<file path="src/rtl/bus_tx_framer.sv">
//------------------------------------------------------------------------------
// Module      : bus_tx_framer
// Description : Buffers a client payload, prepends a header byte and streams the
//               frame to data_bus; re-sends on ack timeout up to a retry limit.
// Revision    : 1.0 - initial release
//------------------------------------------------------------------------------
`default_nettype none

module bus_tx_framer #(
    parameter int DEPTH     = 8,
    parameter int TIMEOUT   = 255,
    parameter int MAX_RETRY = 3
) (
    input  logic       clk,
    input  logic       rst,
    input  logic [1:0] src_id,
    input  logic [1:0] dest_id,
    input  logic       in_valid,
    input  logic [7:0] in_data,
    input  logic       in_last,
    output logic       in_ready,
    output logic       send_valid,
    output logic [7:0] send_data,
    input  logic       send_ready,
    input  logic       ack,
    output logic       busy,
    output logic       done,
    output logic       err
);

    localparam int              c_aw        = $clog2(DEPTH);
    localparam int              c_lw        = c_aw + 1;
    localparam logic [c_lw-1:0] c_depth     = c_lw'(DEPTH);
    localparam logic [7:0]      c_tmo_last  = 8'(TIMEOUT - 1);
    localparam logic [2:0]      c_max_retry = 3'(MAX_RETRY);

    localparam logic [2:0] c_st_idle = 3'd0;
    localparam logic [2:0] c_st_fill = 3'd1;
    localparam logic [2:0] c_st_hdr  = 3'd2;
    localparam logic [2:0] c_st_data = 3'd3;
    localparam logic [2:0] c_st_wait = 3'd4;

    logic [2:0]      r_state, w_state_nx;
    logic [c_lw-1:0] r_wr, w_wr_nx;
    logic [c_aw-1:0] r_rd, w_rd_nx;
    logic [1:0]      r_dest, w_dest_nx;
    logic [7:0]      r_timer, w_timer_nx;
    logic [2:0]      r_retry, w_retry_nx;
    logic [7:0]      r_buf [DEPTH];

    logic            r_in_ready, w_in_ready_nx;
    logic            r_send_valid, w_send_valid_nx;
    logic [7:0]      r_send_data, w_send_data_nx;
    logic            r_busy, w_busy_nx;
    logic            r_done, w_done_nx;
    logic            r_err, w_err_nx;

    logic            w_wr_en;
    logic [c_aw-1:0] w_wr_idx;
    logic            w_accept;
    logic            w_xfer;
    logic            w_last_rd;

    assign w_accept  = in_valid & r_in_ready;
    assign w_xfer    = send_ready & r_send_valid;
    assign w_last_rd = ({1'b0, r_rd} == (r_wr - c_lw'(1)));
    assign w_wr_idx  = (r_state == c_st_idle) ? '0 : r_wr[c_aw-1:0];

    assign in_ready   = r_in_ready;
    assign send_valid = r_send_valid;
    assign send_data  = r_send_data;
    assign busy       = r_busy;
    assign done       = r_done;
    assign err        = r_err;

    always_comb begin
        w_state_nx = r_state;
        w_wr_nx    = r_wr;
        w_rd_nx    = r_rd;
        w_dest_nx  = r_dest;
        w_timer_nx = r_timer;
        w_retry_nx = r_retry;
        w_wr_en    = 1'b0;
        w_done_nx  = 1'b0;
        w_err_nx   = 1'b0;

        case (r_state)
            c_st_idle: begin
                if (w_accept) begin
                    w_wr_en    = 1'b1;
                    w_dest_nx  = dest_id;
                    w_wr_nx    = c_lw'(1);
                    w_retry_nx = '0;
                    w_state_nx = in_last ? c_st_hdr : c_st_fill;
                end
            end
            c_st_fill: begin
                if (w_accept) begin
                    w_wr_en = 1'b1;
                    w_wr_nx = r_wr + c_lw'(1);
                    // A full buffer closes the frame even without in_last.
                    if (in_last || (w_wr_nx == c_depth)) begin
                        w_state_nx = c_st_hdr;
                    end
                end
            end
            c_st_hdr: begin
                if (w_xfer) begin
                    w_rd_nx    = '0;
                    w_state_nx = c_st_data;
                end
            end
            c_st_data: begin
                if (w_xfer) begin
                    if (w_last_rd) begin
                        w_timer_nx = '0;
                        w_state_nx = c_st_wait;
                    end else begin
                        w_rd_nx = r_rd + c_aw'(1);
                    end
                end
            end
            c_st_wait: begin
                if (ack) begin
                    w_done_nx  = 1'b1;
                    w_retry_nx = '0;
                    w_state_nx = c_st_idle;
                end else if (r_timer == c_tmo_last) begin
                    if (r_retry < c_max_retry) begin
                        w_retry_nx = r_retry + 3'd1;
                        w_state_nx = c_st_hdr;
                    end else begin
                        w_err_nx   = 1'b1;
                        w_retry_nx = '0;
                        w_state_nx = c_st_idle;
                    end
                end else begin
                    w_timer_nx = r_timer + 8'd1;
                end
            end
            default: w_state_nx = c_st_idle;
        endcase

        // Outputs are derived from the next state so they can be registered.
        w_in_ready_nx   = (w_state_nx == c_st_idle) || (w_state_nx == c_st_fill);
        w_send_valid_nx = (w_state_nx == c_st_hdr) || (w_state_nx == c_st_data);
        w_busy_nx       = (w_state_nx != c_st_idle);
        w_send_data_nx  = r_send_data;
        if (w_state_nx == c_st_hdr) begin
            w_send_data_nx = {w_dest_nx, src_id, 4'(w_wr_nx - c_lw'(1))};
        end else if (w_state_nx == c_st_data) begin
            w_send_data_nx = r_buf[w_rd_nx];
        end
    end

    always_ff @(posedge clk) begin
        if (rst) begin
            r_state      <= c_st_idle;
            r_wr         <= '0;
            r_rd         <= '0;
            r_dest       <= '0;
            r_timer      <= '0;
            r_retry      <= '0;
            r_in_ready   <= 1'b0;
            r_send_valid <= 1'b0;
            r_send_data  <= 8'h00;
            r_busy       <= 1'b0;
            r_done       <= 1'b0;
            r_err        <= 1'b0;
        end else begin
            r_state      <= w_state_nx;
            r_wr         <= w_wr_nx;
            r_rd         <= w_rd_nx;
            r_dest       <= w_dest_nx;
            r_timer      <= w_timer_nx;
            r_retry      <= w_retry_nx;
            r_in_ready   <= w_in_ready_nx;
            r_send_valid <= w_send_valid_nx;
            r_send_data  <= w_send_data_nx;
            r_busy       <= w_busy_nx;
            r_done       <= w_done_nx;
            r_err        <= w_err_nx;
        end
    end

    always_ff @(posedge clk) begin
        if (w_wr_en) begin
            r_buf[w_wr_idx] <= in_data;
        end
    end

endmodule

`default_nettype wire
</file>
<file path="config.mk">
export PLATFORM = asap7
export DESIGN_NAME = bus_tx_framer
export DESIGN_NICKNAME = d
export VERILOG_FILES = /design/src/rtl/bus_tx_framer.sv
export SDC_FILE = /design/constraint.sdc
export NUM_CORES = 1
export LEC_CHECK = 0
export BUFFER_PORTS_ARGS = -buffer_cell BUFx2_ASAP7_75t_R
export CORE_ASPECT_RATIO = 0.6
export CORE_MARGIN = 1.5
export CORE_UTILIZATION = 61
export CORNER = TC
export DETAILED_ROUTE_END_ITERATION = 8
export PLACE_DENSITY_LB_ADDON = 0.3
export RECOVER_POWER = 100
export SYNTH_ARGS = -nofsm -noshare
export SYNTH_HDL_FRONTEND = slang
export SYNTH_SLANG_ARGS = --single-unit
export TNS_END_PERCENT = 100
</file>
<file path="constraint.sdc">
# times in ps, capacitances in fF
create_clock -name clk -period 510 [get_ports clk]
set_input_delay 25.5 -clock clk [delete_from_list [all_inputs] [get_ports clk]]
set_output_delay 25.5 -clock clk [all_outputs]
set_load 5 [all_outputs]
</file>
==> results.py, run 1 <==
metrics = {
    "cts": {
        "cts_buffers": 9,
        "cts.htree.levels": 3,
        "cts_sinks": 98,
        "clk_latency_ps": 66,
        "cts_tree": "built",
        "clkTransAtPathRegs_ps": 29,
        "postCtsSetupBuffers": 0,
        "cts-root-buf": "BUFx4",
        "clockBufferDepth": 2,
    },
    "drt": {
        "wl_per_cell_um": 2.13,
        "routed-wl-m4_um": 201,
        "via_per_inst": 7.70,
        "ant_nets": 0,
        "drt_wl_total_mm": 1.37,
        "vias": 4951,
        "drc": 0,
        "routedLengthm2_um": 574,
        "drt_iter0_markers": 147,
        "drt_pass1_iterations": 4,
        "wl_m3_um": 575,
    },
    "status": {
        "status": "finished clean",
    },
    "sta": {
        "hold_viol": 0,
        "drv_slew": 0,
        "worst_pin_slew_ps": 176,
        "fmax_mhz": 2200,
        "holdWs_ps": 4.08,
        "rsz0062_at_grt": "false",
        "min_period_ps": 455,
        "setup_viol": 0,
        "relSlewSlack": 0.451,
        "fin_crit_sh": 0.893,
        "finalSetupTns_ps": 0,
        "skew_ps": 4.45,
        "fin_ws_ps": 54.8,
    },
    "yosys": {
        "synth.avg_cell_area_um2": 0.128,
        "synth-compound-area-share": 0.218,
        "netlist_area_um2": 70.2,
        "synth_comb_area_leader": "simple AND/OR/NAND/NOR gates",
        "yosys_warnings": 1,
        "synth_seq_cells": 98,
        "synthDistinctLibCells": 34,
        "netlist_instances": 547,
        "synthXorXnorAreaFrac": 0.0253,
        "ys_seq_area_frac": 0.407,
        "syn-num-nets": 565,
        "synth-simple-area-share": 0.293,
        "synth-adder-area-share": 0,
    },
    "critical_path": {
        "cp-start-kind": "flop",
        "path_class": "flop to flop",
        "cp.required_ps": 564,
        "cp_max_fo": 14,
        "crit_slowest_cell": "DFFHQNx1",
        "end_kind": "flop",
        "cpLargestDelayFamily": "simple AND/OR/NAND/NOR gates",
        "worstPathCellList": "XNOR2x1, OR3x1, OA21x2, AO21x1, AND3x1, NOR2x1, OR4x1, AND3x1, AOI21x1",
        "crit_top_cell": "AND3x1",
        "cp.buffers_inverters": 0,
        "arrival_ps": 509,
        "max_stage_delay_ps": 90,
    },
    "finish": {
        "layout.nets": 596,
        "num-fill-cells": 590,
        "final_util": 0.673,
        "num_antenna_cells": 0,
        "layout-drive-gt1-share": 0.280,
        "fin_area_um2": 75.4,
        "fin_cells": 643,
        "syn_to_final_growth_pct": 7.37,
    },
    "floorplan": {
        "fp-row-count": 30,
        "die_x_um": 16.8,
        "initial_core_util": 0.627,
        "die_y_um": 11.3,
        "die_area_um2": 191,
        "num_io_pins": 31,
        "core-area_um2": 112,
    },
    "min_path": {
        "holdCritPathClass": "input port to flop",
    },
    "placed_design": {
        "gp_congestion": 0.574,
        "placement.io_buffers": 30,
        "dp_slack_ps": 62.1,
        "dp_cells": 610,
        "placed_area_um2": 72.0,
        "dp_hpwl_um": 968,
    },
    "job": {
        "drv_cap": 0,
    },
    "global_routing": {
        "grt_remaining_overflow": 0,
        "grt.total_usage": 0.0891,
        "grt_max_degree": 36,
        "grt_pass1_vias": 4366,
        "grt_pass1_wl_mm": 2.17,
    },
    "power_and_ir_drop": {
        "power.total_mw": 0.488,
        "leakage_nw": 69.0,
        "ir_drop_mv": 1.91,
        "powerDensity_nw_per_um2": 6470,
    },
}
-- Yosys cell counts --
| cell type | number | area [µm²] |
|---|---|---|
| NAND3x1 | 2 | 0.321 |
| XOR2x2 | 6 | 0.962 |
| XNOR2x2 | 4 | 0.642 |
| BUFx2 | 23 | 1.68 |
| AO221x1 | 7 | 1.02 |
| BUFx3 | 4 | 0.350 |
| NAND2x1 | 19 | 1.66 |
| OR4x1 | 20 | 2.04 |
| NOR2x1 | 84 | 7.35 |
| DFFHQNx1 | 98 | 28.6 |
| AOI211x1 | 7 | 1.22 |
| OR2x2 | 4 | 0.350 |
| OR5x2 | 1 | 0.131 |
| AND3x1 | 16 | 1.40 |
| OA21x2 | 12 | 1.22 |
| OR5x1 | 3 | 0.350 |
| AO211x2 | 1 | 0.233 |
| AO21x1 | 90 | 7.87 |
| AOI22x1 | 1 | 0.146 |
| OR3x1 | 18 | 1.57 |
| NOR3x1 | 2 | 0.321 |
| AND2x2 | 49 | 4.29 |
| AND5x1 | 1 | 0.117 |
| AND4x1 | 5 | 0.510 |
| AOI21x1 | 4 | 0.467 |
| OA211x2 | 19 | 2.22 |
| NOR2x2 | 1 | 0.146 |
| OAI21x1 | 4 | 0.467 |
| XNOR2x1 | 1 | 0.175 |
| AOI221x1 | 2 | 0.408 |
| INVx2 | 2 | 0.117 |
| INVx1 | 34 | 1.49 |
| BUFx4f | 2 | 0.233 |
| BUFx6f | 1 | 0.146 |
-- final timing paths --
kind	startpoint	end	slack (ps)	cells after the start
setup / recovery	r_wr[1]	send_data[1]	55	9
hold / removal	in_data[3]	r_buf[2][3]	4	3
setup reg to reg	r_wr[1]	send_data[1]	55	9
hold reg to reg	r_buf[0][0]	r_buf[0][0]	71	2
-- power by group --
| group | internal (mW) | total, mW | leakage (nW) | switching, mW |
|---|---|---|---|---|
| Clock | 0.0639 | 0.142 | 2.51 | 0.0780 |
| Combinational | 0.0417 | 0.0812 | 44.9 | 0.0394 |
| Sequential | 0.252 | 0.265 | 21.6 | 0.0127 |
| Total | 0.358 | 0.488 | 69.0 | 0.130 |
-- final cells by class --
cell class | instances | area, µm² | area share
clock buffers | 13 | 1.65 | 0.0219
clock inverters | 3 | 0.525 | 0.00696
inverters | 36 | 1.57 | 0.0209
multi-input cells | 383 | 37.6 | 0.499
flip-flops and latches | 98 | 28.6 | 0.379
well taps | 60 | 1.75 | 0.0232
repair buffers | 50 | 3.69 | 0.0489
-- metal layers --
layer | global-route usage | vias to the layer above | share of wire
M7 | 0 | - | 0
M6 | 0 | 0 | 0
M5 | 0.0151 | 0 | 0.015
M4 | 0.0328 | 29 | 0.15
M3 | 0.153 | 352 | 0.42
M2 | 0.235 | 2635 | 0.42
M1 | - | 1935 | -
-- cell families (layout without fill, tap and decap cells) --
family	count (synthesis)	in the layout
simple gates	225	225
compound gates	147	147
flops	98	98
buf+inv	66	102
xor+xnor	11	11
-- sequential cells by signal, summed over array words and instances, names as in the netlist --
signal / cells
r_timer: 8
r_dest: 2
done: 1
busy: 1
r_wr: 4
send_data: 8
r_retry: 2
err: 1
r_buf: 64
r_rd: 3
in_ready: 1
r_state: 3
-- layout by cell type (no fill, tap or decap), types with 2 or more instances in the layout --
master / n
AND2x2: 49
AND3x1: 16
AND4x1: 5
AO21x1: 90
AO221x1: 7
AOI211x1: 7
AOI21x1: 4
AOI221x1: 2
BUFx10: 3
BUFx2: 47
BUFx3: 3
BUFx4: 9
DFFHQNx1: 98
INVx1: 36
NAND2x1: 19
NAND3x1: 2
NOR2x1: 84
NOR3x1: 2
OA211x2: 19
OA21x2: 12
OAI21x1: 4
OR2x2: 4
OR3x1: 18
OR4x1: 20
OR5x1: 3
XNOR2x2: 4
XOR2x2: 6
-- worst min-delay path, cell delays in order --
cell	delay, ps
BUFx2	15
BUFx2	24
AO21x1	24
-- timing repair --
| action | CTS | global route |
|---|---|---|
| hold endpoints to repair | 72 | 0 |
| endpoints found under the setup margin | 0 | 0 |
| resized for setup | 0 | 0 |
| hold buffers | 17 | 0 |
Note: power is estimated with default switching activity, not from simulation.
==> run 2, diff against run 1 <==
--- a/config.mk
+++ b/config.mk
@@ -6,5 +6,5 @@
 export NUM_CORES = 1
 export LEC_CHECK = 0
-export BUFFER_PORTS_ARGS = -buffer_cell BUFx2_ASAP7_75t_R
+export BUFFER_PORTS_ARGS = -buffer_cell BUFx3_ASAP7_75t_R
 export CORE_ASPECT_RATIO = 0.6
 export CORE_MARGIN = 1.5
==> constraint.sdc (replaced) <==
# times in ps, capacitances in fF
create_clock -name clk -period 510 [get_ports clk]
set_input_delay 102 -clock clk [delete_from_list [all_inputs] [get_ports clk]]
set_output_delay 102 -clock clk [all_outputs]
set_load 5 [all_outputs]
==> run 2 against run 1 <==
  * Critical path depth stayed put
  * Final area is 1.5% lower
  * Count of clock-buffer cells in the layout is 1 lower
  * Combinational power is 1% lower
  * Final cell count is 2.6% lower
  * Maximum frequency is 0.22% higher
  * Flip-flop and latch count stayed put
  * Sequential power hardly changed
  * Utilization is 1.0 points lower
  * First-iteration DRC count is 27% lower
  * Clock power hardly changed
  * Critical endpoint unchanged
  * Largest cell class unchanged
==> results.py, run 2 (synthesis gave the netlist of run 1 again) <==
metrics = {
    "status": {
        "status": "finished clean",
    },
    "critical_path": {
        "r2r_cells": 9,
        "arrival_ps": 507,
        "reg2reg_to": "send_data[1]",
        "critPathLaunch": "r_wr[1]",
        "cp.buffers_inverters": 0,
        "end_kind": "flop",
        "cp.required_ps": 563,
        "r2r_slack_ps": 56,
        "timing.rr.start": "r_wr[1]",
        "cp_num_cells": 9,
        "crit_path_end": "send_data[1]",
        "cp_max_fo": 14,
        "crit_top_cell": "AND3x1",
        "max_stage_delay_ps": 89,
        "cpLargestDelayFamily": "simple AND/OR/NAND/NOR gates",
        "crit_slowest_cell": "DFFHQNx1",
        "cp-start-kind": "flop",
        "path_class": "flop to flop",
        "worstPathCellList": "XNOR2x1, OR3x1, OA21x2, AO21x1, AND3x1, NOR2x1, OR4x1, AND3x1, AOI21x1",
    },
    "cts": {
        "clk_latency_ps": 67,
        "cts-root-buf": "BUFx4",
        "postCtsSetupBuffers": 0,
        "post_cts_resized": 0,
        "cts_tree": "built",
        "clkTransAtPathRegs_ps": 28,
        "cts_buffers": 9,
        "cts_sinks": 98,
        "cts.hold.buffers_added": 0,
        "clockBufferDepth": 2,
        "cts.htree.levels": 3,
    },
    "finish": {
        "regMostFlops": "r_buf",
        "layout.nets": 579,
        "syn_to_final_growth_pct": 5.71,
        "final_util": 0.663,
        "num_antenna_cells": 0,
        "final_common_cell": "DFFHQNx1",
        "most-common-layout-cells": "DFFHQNx1 (98), AO21x1 (90), NOR2x1 (84)",
        "largest_reg_flops": 64,
        "layout-drive-gt1-share": 0.258,
    },
    "drt": {
        "routed-wl-m4_um": 181,
        "vias": 4835,
        "routedLengthm2_um": 594,
        "drc": 0,
        "drt_iter0_markers": 107,
        "wl_m3_um": 551,
        "drt_wl_total_mm": 1.35,
        "wl_per_cell_um": 2.15,
        "via_per_inst": 7.72,
        "drt_pass1_iterations": 4,
        "ant_nets": 0,
    },
    "placed_design": {
        "placement.io_buffers": 30,
        "dp_slack_ps": 65.8,
        "dp_hpwl_um": 957,
        "gp_congestion": 0.578,
    },
    "sta": {
        "fmax_mhz": 2200,
        "fin_ws_ps": 55.8,
        "setup_viol": 0,
        "drv_slew": 0,
        "relSlewSlack": 0.453,
        "skew_ps": 5.95,
        "rsz0062_at_grt": "false",
        "min_period_ps": 454,
        "finalSetupTns_ps": 0,
        "holdWs_ps": 49.9,
        "fin_crit_sh": 0.891,
        "worst_pin_slew_ps": 175,
        "hold_viol": 0,
    },
    "power_and_ir_drop": {
        "power.total_mw": 0.489,
        "ir_drop_mv": 2.29,
        "leakage_nw": 68.4,
        "powerDensity_nw_per_um2": 6590,
    },
    "global_routing": {
        "grt.total_usage": 0.0873,
        "grt_pass1_vias": 4280,
        "grt_remaining_overflow": 0,
        "grt_pass1_wl_mm": 2.14,
        "grt_max_degree": 36,
    },
    "floorplan": {
        "die_area_um2": 191,
        "die_y_um": 11.3,
        "core-area_um2": 112,
        "die_x_um": 16.8,
        "fp-row-count": 30,
        "num_io_pins": 31,
        "initial_core_util": 0.627,
    },
    "job": {
        "drv_cap": 0,
    },
    "min_path": {
        "holdCritPathClass": "input port to flop",
    },
}
run 2: cell types whose count changed in the layout (fill, tap and decap cells not counted), sizes merged:
cell     previous run  this run
BUF                63        45
INV                38        40
CKINVDC             1         0
run 2: report_power, final:
group / internal [mW] / switching, mW
sequential: 0.252 / 0.0128
combinational: 0.0407 / 0.0392
clock: 0.0623 / 0.0820
total: 0.355 / 0.134
run 2: area by class of cell:
class	instances	area, µm²
Fill cell	583	37.8
Multi-Input combinational cell	383	37.6
Sequential cell	98	28.6
Timing Repair Buffer	33	2.70
Tap cell	60	1.75
Inverter	36	1.57
Clock buffer	12	1.53
Clock inverter	4	0.467
run 2: metrics by stage:
step                      area, µm²  cells
final                          74.2    626
after detailed placement       72.4    610
after CTS                      74.4    626
after global placement         72.4    610
after floorplan                70.2    547
after global routing           74.2    626
run 2: worst reg2reg max path, delay by kind of cell, from the launching register on:
kind | cells | stage delay (ps)
and+or+nand+nor | 5 | 236
xor gates and xnor gates | 1 | 36
AOI/OAI and AO/OA | 3 | 81
DFF | 1 | 89
run 2: routing by layer:
metal  global-route usage  part of all wire
M2                  0.238              0.44
M3                  0.148              0.41
M4                 0.0269              0.13
M5                 0.0137             0.016
M6                      0                 0
M7                      0                 0
run 2: worst min path at each step:
stage	from	endpoint	slack, ps	cells after the start
6_report	ack	done	50	2
4_1_cts	ack	done	49	2
2_1_floorplan	r_dest[0]	r_dest[0]	63	2
3_3_place_gp	r_dest[1]	r_dest[1]	65	2
5_1_grt	ack	done	48	2
3_5_place_dp	r_dest[1]	r_dest[1]	67	2
==> run 3, diff against run 2 <==
Settings changed: PLACE_DENSITY_LB_ADDON 0.3 to 0.2.
==> run 3 against run 2 <==
  * Maximum frequency up 0.37%
  * Hold slack gained 1.3 ps
  * Count of clock-buffer cells in the layout increased by 1
  * Clock power is 20% lower
  * Non-clock buffer count is the same
  * Largest cell class unchanged
==> results.py, run 3 (synthesis gave the netlist of run 1 again) <==
metrics = {
    "floorplan": {
        "fp-row-count": 30,
        "core-area_um2": 112,
        "num_io_pins": 31,
        "die_y_um": 11.3,
        "die_x_um": 16.8,
        "die_area_um2": 191,
        "initial_core_util": 0.627,
    },
    "drt": {
        "drc": 0,
        "drt_wl_total_mm": 1.36,
        "wl_per_cell_um": 2.17,
        "drt_pass1_iterations": 6,
        "drt_iter0_markers": 146,
        "via_per_inst": 7.89,
        "ant_nets": 0,
        "vias": 4929,
    },
    "placed_design": {
        "placement.io_buffers": 30,
        "gp_congestion": 0.579,
        "dp_hpwl_um": 966,
        "dp_cells": 610,
    },
    "status": {
        "status": "finished clean",
    },
    "critical_path": {
        "cp_max_fo": 14,
        "cp-start-kind": "flop",
        "cp.required_ps": 563,
        "arrival_ps": 506,
        "path_class": "flop to flop",
        "end_kind": "flop",
    },
    "sta": {
        "rsz0062_at_grt": "false",
        "finalSetupTns_ps": 0,
        "min_period_ps": 453,
        "setup_viol": 0,
        "hold_viol": 0,
        "drv_slew": 0,
        "fmax_mhz": 2210,
        "worst_pin_slew_ps": 163,
        "skew_ps": 4.14,
        "fin_crit_sh": 0.887,
        "holdWs_ps": 51.2,
        "relSlewSlack": 0.490,
    },
    "cts": {
        "cts-root-buf": "BUFx4",
        "post_cts_resized": 0,
        "cts.htree.levels": 3,
        "postCtsSetupBuffers": 0,
        "cts_buffers": 9,
        "clk_latency_ps": 65,
        "cts_sinks": 98,
        "cts.hold.buffers_added": 0,
        "cts_tree": "built",
        "clockBufferDepth": 2,
        "clkTransAtPathRegs_ps": 27,
    },
    "finish": {
        "layout.nets": 579,
        "regMostFlops": "r_buf",
        "final_util": 0.657,
        "fin_cells": 625,
        "multi_input_area_um2": 37.6,
        "num_antenna_cells": 0,
        "largest_reg_flops": 64,
        "most-common-layout-cells": "DFFHQNx1 (98), AO21x1 (90), NOR2x1 (84)",
        "num-fill-cells": 606,
        "register_area_um2": 28.6,
        "syn_to_final_growth_pct": 4.82,
        "final_common_cell": "DFFHQNx1",
        "layout-drive-gt1-share": 0.257,
    },
    "power_and_ir_drop": {
        "swShare": 0.272,
        "power.total_mw": 0.460,
        "pwr-share-comb": 0.174,
        "ir_drop_mv": 1.93,
        "clkPwrFrac": 0.250,
        "leakage_nw": 67.3,
        "p_int_mw": 0.334,
        "p_seq_frac": 0.576,
        "power_switching_mw": 0.125,
        "powerDensity_nw_per_um2": 6250,
    },
    "global_routing": {
        "m3_usage": 0.149,
        "busiest_layer": "M2",
        "grt_pass1_vias": 4350,
        "grt_remaining_overflow": 0,
        "m2_usage": 0.234,
        "grt_pass1_wl_mm": 2.16,
        "m4_usage": 0.0306,
        "grt.total_usage": 0.0883,
        "grt_max_degree": 36,
    },
    "job": {
        "drv_cap": 0,
    },
    "min_path": {
        "holdCritPathClass": "input port to flop",
    },
}
[run 3: final cells by class]
class | count | area share
sequential | 98 | 0.388
timing repair buffer | 33 | 0.0365
clock inverter | 2 | 0.00238
clock buffer | 13 | 0.0164
multi-input combinational | 383 | 0.511
tap | 60 | 0.0238
inverter | 36 | 0.0214
[run 3: power by group through the flow]
stage               Clock [mW]  Combinational, mW  Sequential, mW
global route             0.121             0.0837           0.265
detailed placement           0             0.0805           0.274
floorplan                    0             0.0671           0.272
CTS                      0.114             0.0810           0.265
finish                   0.115             0.0799           0.265
global placement             0             0.0799           0.274
[run 3: final timing paths]
kind | startpoint | to | slack (ps) | cells past startpoint
worst max-delay path | r_wr[1] | send_data[1] | 57 | 9
worst min-delay path | ack | done | 51 | 2
worst max register to register | r_wr[1] | send_data[1] | 57 | 9
worst min register to register | r_dest[0] | r_dest[0] | 67 | 2
[run 3: critical path: stages (launching register included)]
cell	delay (ps)
DFFHQNx1	89
XNOR2x1	35
OR3x1	22
OA21x2	27
AO21x1	42
AND3x1	73
NOR2x1	67
OR4x1	51
AND3x1	20
AOI21x1	11
[run 3: stage by stage]
stage          worst slack [ps]  area (µm²)
6_report                   57.5        73.6
2_1_floorplan               115        70.2
3_5_place_dp               64.8        72.4
4_1_cts                    65.0        73.8
5_1_grt                    44.5        73.6
3_3_place_gp               76.1        72.4
[run 3: per-layer routing]
metal,routed length (µm),vias up
M1,-,1899
M2,570,2619
M3,552,375
M4,206,34
M5,28,2
M6,0,0
M7,0,-
